File: config.mk
export PLATFORM = ihp-sg13g2
export DESIGN_NAME = lc3_mem_arbiter
export DESIGN_NICKNAME = d
export VERILOG_FILES = /design/src/rtl/lc3_mem_arbiter.sv
export SDC_FILE = /design/constraint.sdc
export NUM_CORES = 1
export LEC_CHECK = 0
export BUFFER_PORTS_ARGS = -buffer_cell sg13g2_buf_4
export CAP_MARGIN = 25
export CORE_ASPECT_RATIO = 0.6
export CORE_MARGIN = 20
export CORE_UTILIZATION = 43
export DETAILED_ROUTE_END_ITERATION = 12
export PLACE_DENSITY = 0.8
export REMOVE_ABC_BUFFERS = 1
export SLEW_MARGIN = 40
export SYNTH_ARGS = -nofsm -noshare
export SYNTH_HDL_FRONTEND = slang
export SYNTH_SLANG_ARGS = --single-unit
File: constraint.sdc
create_clock -name clk -period 1.1 [get_ports clk]
set_input_delay 0.22 -clock clk [delete_from_list [all_inputs] [get_ports clk]]
set_output_delay 0.22 -clock clk [all_outputs]
set_load 0.1 [all_outputs]
File: src/rtl/lc3_mem_arbiter.sv
// Round-robin two-master arbiter for the single LC3 memory port (EN/WE/RDY handshake).
// Optional transaction watchdog with arb_err output: define LC3_ARB_WATCHDOG_EN.
module lc3_mem_arbiter #(
  parameter int unsigned ADDR_W         = 16,
  parameter int unsigned DATA_W         = 16,
  parameter int unsigned TIMEOUT_CYCLES = 255
) (
  input  logic              clk,
  input  logic              rst,
  input  logic              m0_en,
  input  logic              m0_we,
  input  logic [ADDR_W-1:0] m0_addr,
  input  logic [DATA_W-1:0] m0_din,
  output logic [DATA_W-1:0] m0_dout,
  output logic              m0_rdy,
  input  logic              m1_en,
  input  logic              m1_we,
  input  logic [ADDR_W-1:0] m1_addr,
  input  logic [DATA_W-1:0] m1_din,
  output logic [DATA_W-1:0] m1_dout,
  output logic              m1_rdy,
  output logic              mem_en,
  output logic              mem_we,
  output logic [ADDR_W-1:0] mem_addr,
  output logic [DATA_W-1:0] mem_din,
  input  logic [DATA_W-1:0] mem_dout,
  input  logic              mem_rdy
`ifdef LC3_ARB_WATCHDOG_EN
  ,
  output logic              arb_err
`endif
);

  localparam int unsigned CNT_W = 10;

  if (TIMEOUT_CYCLES < 1 || TIMEOUT_CYCLES > 1023) begin : g_bad_timeout
    $error("TIMEOUT_CYCLES must be within 1..1023");
  end

  typedef enum logic [1:0] {ST_IDLE, ST_BUSY0, ST_BUSY1} state_e;

  state_e              state_q, state_d;
  logic                last_q, last_d;
  logic                mem_en_q, mem_en_d;
  logic                mem_we_q, mem_we_d;
  logic [ADDR_W-1:0]   mem_addr_q, mem_addr_d;
  logic [DATA_W-1:0]   mem_din_q, mem_din_d;
  logic                grant0_c, grant1_c;
  logic                timeout_c, done_c;
  logic [DATA_W-1:0]   rsp_data_c;
`ifdef LC3_ARB_WATCHDOG_EN
  logic [CNT_W-1:0]    cnt_q, cnt_d;
`endif

  // Tie goes to the master that was not served last.
  assign grant0_c = m0_en && (!m1_en || last_q);
  assign grant1_c = m1_en && !grant0_c;

  always_ff @(posedge clk) begin
    if (rst) begin
      state_q    <= ST_IDLE;
      last_q     <= 1'b1;
      mem_en_q   <= 1'b0;
      mem_we_q   <= 1'b0;
      mem_addr_q <= '0;
      mem_din_q  <= '0;
`ifdef LC3_ARB_WATCHDOG_EN
      cnt_q      <= '0;
`endif
    end else begin
      state_q    <= state_d;
      last_q     <= last_d;
      mem_en_q   <= mem_en_d;
      mem_we_q   <= mem_we_d;
      mem_addr_q <= mem_addr_d;
      mem_din_q  <= mem_din_d;
`ifdef LC3_ARB_WATCHDOG_EN
      cnt_q      <= cnt_d;
`endif
    end
  end

  always_comb begin
    state_d    = state_q;
    last_d     = last_q;
    mem_en_d   = mem_en_q;
    mem_we_d   = mem_we_q;
    mem_addr_d = mem_addr_q;
    mem_din_d  = mem_din_q;
    m0_rdy     = 1'b0;
    m1_rdy     = 1'b0;
    m0_dout    = '0;
    m1_dout    = '0;
    timeout_c  = 1'b0;
    rsp_data_c = mem_dout;
`ifdef LC3_ARB_WATCHDOG_EN
    cnt_d      = cnt_q;
    arb_err    = 1'b0;
    // A real mem_rdy in the expiry cycle wins over the abort.
    timeout_c  = (state_q != ST_IDLE) && !mem_rdy && (cnt_q == CNT_W'(TIMEOUT_CYCLES));
`endif
    done_c = (state_q != ST_IDLE) && (mem_rdy || timeout_c);

    case (state_q)
      ST_IDLE: begin
        if (grant0_c) begin
          state_d    = ST_BUSY0;
          mem_en_d   = 1'b1;
          mem_we_d   = m0_we;
          mem_addr_d = m0_addr;
          mem_din_d  = m0_din;
        end else if (grant1_c) begin
          state_d    = ST_BUSY1;
          mem_en_d   = 1'b1;
          mem_we_d   = m1_we;
          mem_addr_d = m1_addr;
          mem_din_d  = m1_din;
        end
`ifdef LC3_ARB_WATCHDOG_EN
        cnt_d = '0;
`endif
      end
      default: begin
`ifdef LC3_ARB_WATCHDOG_EN
        if (!done_c) cnt_d = cnt_q + CNT_W'(1);
`endif
      end
    endcase

    // Completion (normal or aborted) returns to IDLE, forcing one idle cycle.
    if (done_c) begin
      state_d    = ST_IDLE;
      last_d     = (state_q == ST_BUSY1);
      mem_en_d   = 1'b0;
      mem_we_d   = 1'b0;
      mem_addr_d = '0;
      mem_din_d  = '0;
      if (timeout_c) rsp_data_c = DATA_W'(16'hDEAD);
      if (state_q == ST_BUSY0) begin
        m0_rdy  = 1'b1;
        m0_dout = rsp_data_c;
      end else begin
        m1_rdy  = 1'b1;
        m1_dout = rsp_data_c;
      end
`ifdef LC3_ARB_WATCHDOG_EN
      arb_err = timeout_c;
`endif
    end
  end

  assign mem_en   = mem_en_q;
  assign mem_we   = mem_we_q;
  assign mem_addr = mem_addr_q;
  assign mem_din  = mem_din_q;

endmodule

==> results of run 1 <==
cell type report:
| class | count | area (um2) | share of cell area [%] |
|---|---|---|---|
| clock buffer | 9 | 131 | 1.91 |
| clock inverter | 3 | 16.3 | 0.239 |
| inverter | 4 | 21.8 | 0.319 |
| multi-input combinational | 149 | 1450 | 21.3 |
| sequential | 37 | 1820 | 26.6 |
| tie | 37 | 269 | 3.94 |
| timing repair buffer | 193 | 3120 | 45.7 |
registers in the layout (all words and copies together), names as in the netlist:
signal    flops
mem_addr     16
mem_en        1
last_q        1
state_q       2
mem_we        1
mem_din      16
power groups by stage:
stage | Clock (mW) | Combinational (mW) | Sequential, mW
after floorplan | 0 | 0.367 | 2.41
after CTS | 0.623 | 1.32 | 2.02
after global placement | 0 | 1.25 | 2.04
after global routing | 0.689 | 1.50 | 2.03
final | 0.646 | 1.45 | 2.02
after detailed placement | 0 | 1.26 | 2.04
critical path, stage by stage, from the launching register on:
cell and delay (ns):
dfrbpq_2 0.19, nand2_2 0.05, nor2_2 0.12, buf_8 0.12, and2_1 0.11, buf_8 0.12
cell families after synthesis:
logic type      Yosys count
simple gates             77
compound gates           72
flops                    37
other cells               1
buf+inv                  22
repair_timing:
| item | CTS | global route |
|---|---|---|
| setup endpoints to repair | 34 | 63 |
| hold buffers | 0 | 0 |
| gates resized for setup | 40 | 43 |
| setup buffers | 3 | 2 |
| pin swaps | 11 | 24 |
layout by cell type (no fill, tap or decap), types with 2 or more instances in the layout:
master,netlist,routed
a21oi_1,36,33
nand2_2,10,15
nor2_2,0,2
buf_8,3,41
nand2_1,25,20
buf_16,0,3
a22oi_1,33,33
dfrbpq_1,37,35
o21ai_1,2,2
buf_2,5,10
and2_1,33,26
dfrbpq_2,0,2
and2_2,0,7
buf_4,0,135
inv_1,4,7
a21oi_2,0,3
buf_1,10,13
tiehi,1,37
stage by stage:
stage                     power (mW)  TNS, ns  instance area [um2]  hold WS [ns]
after floorplan                 2.78   -28.92                 3500         0.301
after global placement          3.29        0                 6050         0.285
after detailed placement        3.30        0                 6050         0.314
after CTS                       3.97   -0.703                 6550         0.158
after global routing            4.22    -3.01                 6820         0.141
final                           4.12    -1.10                 6820         0.155
final timing paths:
path	start	endpoint	slack (ns)	cells after the start
max	state_q[0]	m0_dout[14]	-0.06	5
min	m0_addr[4]	mem_addr[4]	0.16	3
max reg2reg	state_q[0]	mem_din[1]	-0.06	8
min reg2reg	mem_en	mem_en	0.32	2
routing by layer:
metal / global-route usage [%] / wire length, um
Metal5: 0 / 41
Metal2: 24.9 / 7520
Metal3: 17.5 / 6730
Metal4: 0.0536 / 873
==> impl_metrics.ini, run 1 <==
[status]
status = finished, violations left
violations = negative setup slack

[route]
vias = 2554
drc = 0
drtPass1Iterations = 4
wl_per_cell_um = 35.1
drtIter0Drc = 244
routed_wl_um = 15200
via_per_inst = 5.91
antenna_left = 0

[die]
rows = 17
pin_count = 155
die_area_um2 = 17000
start_util_pct = 46.5
die_y_um = 109
taps = 0
core_um2 = 7370
die_x_um = 155

[synthesis]
ys_types = 21
synth_top_area_share_pct = 52.9
synth-compound-area-share_pct = 20.9
ys.flop_type = dfrbpq_1
mappedNetlistArea_um2 = 3430
synth_comb_area_leader = compound AO/OA/AOI/OAI gates
seq_area_frac_synth_pct = 52.9
synth_common_cells = 37 x dfrbpq_1, 36 x a21oi_1, 33 x a22oi_1, 33 x and2_1, 25 x nand2_1
post_synth_inst_count = 209
synthSimpleGateAreaFrac_pct = 19.9
synth_mux_area_share_pct = 0
synth_top_area_cell = dfrbpq_1
syn_area_per_cell_um2 = 16.4
ys_ff_latch = 37
yosys_warnings = 1
synthXorXnorAreaFrac_pct = 0
synth.most_common_cell = dfrbpq_1
yosys-top-cells-area = dfrbpq_1 53%, a22oi_1 10%, a21oi_1 9.5%

[sta]
relSlewSlack_pct = 94.3
skew_ns = 0.00445
slew_viol_final = 0
rsz0062_at_grt = true
post-route-min-period_ns = 1.16
final_hold_viol_count = 0
drv_fanout = 0
setup_viol = 39
post-route-period-util_pct = 105
worst_slack_ns = -0.0595
timing.fmax_ghz = 0.862
worstMarginPinSlew_ns = 0.144

[power_and_ir_drop]
leakage_nw = 134
power.density_nw_per_um2 = 603
combPwrFrac_pct = 35.1
power_switching_mw = 1.29
clock_power_share_pct = 15.7
seqPwrFrac_pct = 49.2
p_sw_share_pct = 31.4
peakVddDrop_v = 0.0108
internal_power_mw = 2.82

[layout]
n_antenna_cell = 0
stdcell_count = 432
drive_gt1_share_pct = 50.9
area_delta_synth_final_pct = 99.0
final.fill_count = 167
nets = 518
fin_util_pct = 92.6

[place]
port_buffers = 154
numPlacedInstances = 415
gp_congestion = 0.587
post-dp-hpwl_um = 10500
place_ws_ns = 0.00172

[global_route]
grt_start_max_net_pins = 9
grt_pass1_vias = 2475
grt_pass1_wl_um = 19400
grt_overflow_total = 0
antenna_found_initial = 0
grt_usage_pct = 10.4

[worst_setup_path]
end_kind = output port
critPathKind = reg2out
startpoint_type = flip-flop
cp.arrival_ns = 0.94
critPathMaxFanout = 8
required_ns = 0.88

[clocking]
clk_pin_slew_ns = 0.05
clock-root-buffer = buf_4
cts_buffer_depth = 2
clock_sinks = 37
cts_tree = done
cts-htree-levels = 3
cts_buffers = 9
clock_latency_ns = 0.22

[hold_path]
hold_path_class = in2reg

[job]
drv_cap = 0
Power figures use the tool's default switching activity.
==> run 2, diff against run 1 <==
--- a/config.mk
+++ b/config.mk
@@ -5,11 +5,12 @@
 export SDC_FILE = /design/constraint.sdc
 export NUM_CORES = 1
 export LEC_CHECK = 0
-export BUFFER_PORTS_ARGS = -buffer_cell sg13g2_buf_4
+export BUFFER_PORTS_ARGS = -buffer_cell sg13g2_buf_2
 export CAP_MARGIN = 25
 export CORE_ASPECT_RATIO = 0.6
 export CORE_MARGIN = 20
 export CORE_UTILIZATION = 43
+export CTS_CLUSTER_DIAMETER = 40
 export DETAILED_ROUTE_END_ITERATION = 12
 export PLACE_DENSITY = 0.8
 export REMOVE_ABC_BUFFERS = 1
==> run 2 against run 1 <==
  * The run still ends with negative setup slack unresolved
  * Largest cell class unchanged
  * Worst setup slack got worse by 0.032 ns
  * Wire length decreased by 11%
  * Maximum frequency decreased by 2.7%
  * Final cell count decreased by 1.2%
  * Sequential cell count unchanged
  * Combinational power decreased by 8%
  * Power decreased by 3.2%
  * Clock power decreased by 2%
  * Via count decreased by 9.0%
==> impl_metrics.ini, run 2 (same netlist as run 1, synthesis figures left out) <==
[status]
status = finished, violations left
violations = negative setup slack

[power_and_ir_drop]
finalPower_mw = 3.98
leakage_nw = 138
peakVddDrop_v = 0.0113
power.density_nw_per_um2 = 598

[global_route]
metal3_usage_pct = 17.1
grt_overflow_total = 0
grt_usage_pct = 10.5
grt_use_metal2_pct = 25.9
busiest_layer = Metal2
grt_use_metal4_pct = 0
grt_pass1_vias = 2466
grt_start_max_net_pins = 9
antenna_found_initial = 0
grt_pass1_wl_um = 19100

[sta]
post-route-min-period_ns = 1.19
timing.fmax_ghz = 0.839
skew_ns = 0.00646
holdWs_ns = 0.155
final_hold_viol_count = 0
worstMarginPinSlew_ns = 0.229
worst_slack_ns = -0.0919
rsz0062_at_grt = true
setup_viol = 32
drv_fanout = 0
post-route-period-util_pct = 108
slew_viol_final = 0
relSlewSlack_pct = 90.9

[clocking]
cts-htree-levels = 3
cts_buffer_depth = 2
clock_sinks = 37
cts_buffers = 9
cts_tree = done
clock_latency_ns = 0.23
clock-root-buffer = buf_4
clk_pin_slew_ns = 0.05

[place]
place_ws_ns = -0.0797
port_buffers = 154
gp_congestion = 0.590
post-dp-hpwl_um = 11200

[layout]
final_common_cell = buf_2
drive_gt1_share_pct = 54.1
area_delta_synth_final_pct = 94.2
nets = 513
layout_common_cells = 132 x buf_2, 37 x tiehi, 35 x a21oi_1, 35 x dfrbpq_1, 33 x a22oi_1
n_antenna_cell = 0

[die]
pin_count = 155
die_x_um = 155
start_util_pct = 46.5
die_area_um2 = 17000
core_um2 = 7370
rows = 17
die_y_um = 109
taps = 0

[route]
wl_per_cell_um = 31.5
drtIter0Drc = 155
routed_wl_um = 13500
via_per_inst = 5.44
antenna_left = 0
drc = 0
vias = 2325
drtPass1Iterations = 4

[job]
drv_cap = 0

[worst_setup_path]
startpoint_type = flip-flop
cp.arrival_ns = 0.97
critPathMaxFanout = 8
critPathKind = reg2out
required_ns = 0.88
end_kind = output port

[hold_path]
hold_path_class = in2reg
==> run 2: layout make-up <==
class                           count  area, um2
Sequential cell                    37       1820
Fill cell                         215        713
Clock inverter                      3       16.3
Tie cell                           37        269
Multi-Input combinational cell    149       1470
Timing Repair Buffer              188       2940
Clock buffer                        9        131
Inverter                            4       21.8
==> run 2: metal layers <==
layer	vias up	wire length (um)
Metal1	1149	-
Metal2	1131	7150
Metal3	45	6060
Metal4	0	262
Metal5	-	0
==> run 2: path summary, 6_finish.rpt <==
path	startpoint	endpoint	slack, ns	depth (start not counted)
worst max register to register	state_q[1]	mem_addr[2]	0.03	6
worst min-delay path	m0_din[0]	mem_din[0]	0.16	3
worst min register to register	mem_en	mem_en	0.33	2
worst max-delay path	state_q[0]	m0_dout[7]	-0.09	5
==> run 2: through the flow <==
stage / setup TNS [ns] / cell area (um2) / util (%) / cells
2_1_floorplan: -28.92 / 3500 / - / 227
3_3_place_gp: -0.000786 / 6330 / 85.8 / 410
3_5_place_dp: -0.190 / 6330 / 85.8 / 410
4_1_cts: -1.77 / 6640 / 90.1 / 427
5_1_grt: -4.28 / 6660 / 90.3 / 427
6_report: -2.02 / 6660 / 90.3 / 427
==> run 2: worst max-delay path: stages, from the launching register on <==
cell and delay, ns:
dfrbpq_2 0.22, nand2_2 0.06, nor2_2 0.12, buf_8 0.12
and2_2 0.13, buf_16 0.10
==> run 2: power breakdown <==
group          internal (mW)  switching [mW]  total, mW
clock                  0.308           0.324      0.632
combinational          0.448           0.880       1.33
sequential              1.97          0.0485       2.02
==> run 2: repair_timing <==
| item | in CTS | in global routing |
|---|---|---|
| cloned | 0 | 0 |
| pin swaps | 29 | 7 |
| setup buffers | 5 | 0 |
| hold buffers | 0 | 0 |
| gates resized for setup | 44 | 4 |
| endpoints found under the setup margin | 50 | 50 |
==> run 3, diff against run 2 <==
--- a/config.mk
+++ b/config.mk
@@ -13,6 +13,7 @@
 export CTS_CLUSTER_DIAMETER = 40
 export DETAILED_ROUTE_END_ITERATION = 12
 export PLACE_DENSITY = 0.8
+export RECOVER_POWER = 25
 export REMOVE_ABC_BUFFERS = 1
 export SLEW_MARGIN = 40
 export SYNTH_ARGS = -nofsm -noshare
==> run 3 against run 2 <==
  * The run still ends with negative setup slack unresolved
  * Cell area decreased by 0.41%
  * Critical path type unchanged
  * Critical path depth decreased by 1
  * Via count increased by 0.86%
  * Clock skew about the same
  * Hold slack improved by 0.0039 ns
  * Core utilization decreased by 0.37 points
  * Critical endpoint is now m1_dout[7]
  * Highest routed layer is now Metal5
  * Combinational power about the same
  * Worst setup slack got worse by 0.0058 ns
  * Sequential cell count unchanged
  * Maximum frequency decreased by 0.48%
  * Sequential share of layout area increased by 0.11 points
  * First-iteration DRC count decreased by 3.9%
==> impl_metrics.ini, run 3 (same netlist as run 1, synthesis figures left out) <==
[worst_setup_path]
cp_slowest_stage_delay_ns = 0.22
critPathMaxFanout = 8
startpoint_type = flip-flop
end_kind = output port
required_ns = 0.88
cp.arrival_ns = 0.98
crit_chain = and2_1 -> buf_8 -> and2_2 -> buf_16
cp_top_family = simple AND/OR/NAND/NOR gates
cp_num_buf_inv = 2
slowest_stage = dfrbpq_2
critPathKind = reg2out

[clocking]
clock_latency_ns = 0.23
cts_tree = done
cts-htree-levels = 3
clock_sinks = 37
cts_buffer_depth = 2
clk_pin_slew_ns = 0.04
cts_buffers = 9
cts_hold_buffers = 0
clock-root-buffer = buf_4

[die]
die_area_um2 = 17000
rows = 17
die_y_um = 109
die_x_um = 155
taps = 0
core_um2 = 7370
start_util_pct = 46.5
pin_count = 155

[sta]
post-route-period-util_pct = 109
drv_fanout = 0
setup_viol = 33
rsz0062_at_grt = true
worstMarginPinSlew_ns = 0.433
worst_slack_ns = -0.0977
timing.fmax_ghz = 0.835
skew_ns = 0.00640
post-route-min-period_ns = 1.20
relSlewSlack_pct = 82.7
slew_viol_final = 0
setup-tns-final_ns = -2.63
final_hold_viol_count = 0

[global_route]
grt_usage_pct = 10.5
grt_overflow_total = 0
antenna_found_initial = 0
grt_pass1_wl_um = 19100
grt_start_max_net_pins = 9
grt_pass1_vias = 2466

[status]
status = finished, violations left
violations = negative setup slack

[route]
drtPass1Iterations = 4
wl_per_cell_um = 31.5
wl_metal2_um = 7240
drtIter0Drc = 149
via_per_inst = 5.49
antenna_left = 0
dr_wl_metal4_um = 169
vias = 2345
routed_wl_um = 13500
drc = 0
wl_metal3_um = 6020

[place]
port_buffers = 154
post-dp-hpwl_um = 11200
place_ws_ns = -0.0797
place_area_um2 = 6330
numPlacedInstances = 410
gp_congestion = 0.590

[layout]
stdcell_area_um2 = 6630
stdcell_count = 427
final.fill_count = 220
final_common_cell = buf_2
nets = 513
drive_gt1_share_pct = 51.3
fin_util_pct = 90.0
n_antenna_cell = 0
area_delta_synth_final_pct = 93.4
multi_input_area_um2 = 1470
seqCellArea_um2 = 1820
layout_common_cells = 122 x buf_2, 37 x tiehi, 35 x a21oi_1, 35 x dfrbpq_1, 33 x a22oi_1

[power_and_ir_drop]
leakage_nw = 138
peakVddDrop_v = 0.0145
power.density_nw_per_um2 = 599

[hold_path]
hold_path_class = in2reg

[job]
drv_cap = 0
==> run 3: cell count changes in the layout (fill, tap and decap cells not counted) <==
cell    previous run  this run
and2_1             2         3
buf_1             14        25
and2_2            31        30
buf_4             12        11
buf_2            132       122
==> run 3: report_power, final <==
part	internal (mW)	switching, mW
logic	0.439	0.882
registers	1.97	0.0476
clock network	0.308	0.323
==> run 3: metrics by stage <==
step           total power, mW  hold WS [ns]
4_1_cts                   3.95         0.149
2_1_floorplan             2.78         0.301
3_5_place_dp              3.31         0.322
6_report                  3.97         0.159
3_3_place_gp              3.28         0.279
5_1_grt                   4.08         0.142
==> run 3: layout make-up <==
cell class,count,share of cell area (%)
flip-flops and latches,37,27.4
multi-input cells,149,22.1
tie cells,37,4.05
clock buffers,9,1.97
clock inverters,3,0.246
inverters,4,0.328
repair buffers,188,43.9
==> run 3: per-layer routing <==
metal   vias up  global-route usage (%)  share of wire [%]
Metal2     1145                    25.9                 54
Metal4        3                       0                1.3
Metal1     1150                       -                  -
Metal3       47                    17.1                 45
Metal5        -                       0               0.25
==> run 3: path summary, 6_finish.rpt <==
path                    start     endpoint  slack [ns]  cells after the start
setup / recovery   state_q[1]   m1_dout[7]        -0.1                      4
hold / removal     m0_addr[4]  mem_addr[4]        0.16                      3
setup reg to reg   state_q[1]  mem_addr[2]        0.03                      6
hold reg to reg   mem_din[15]  mem_din[15]        0.34                      2
==> run 3: worst reg2reg max path, stage delays in order, from the launching register on <==
cell      delay [ns]
dfrbpq_2        0.22
nor2_1          0.12
o21ai_1         0.11
buf_2           0.14
buf_2           0.11
a22oi_1         0.14
a21oi_2         0.10
==> run 3: repair_timing <==
item / 4_1_cts / 5_1_grt
pin swaps: 29 / 7
setup buffers: 5 / 0
gates resized for setup: 44 / 4
endpoints found under the setup margin: 50 / 50
hold endpoints to repair: 0 / 0
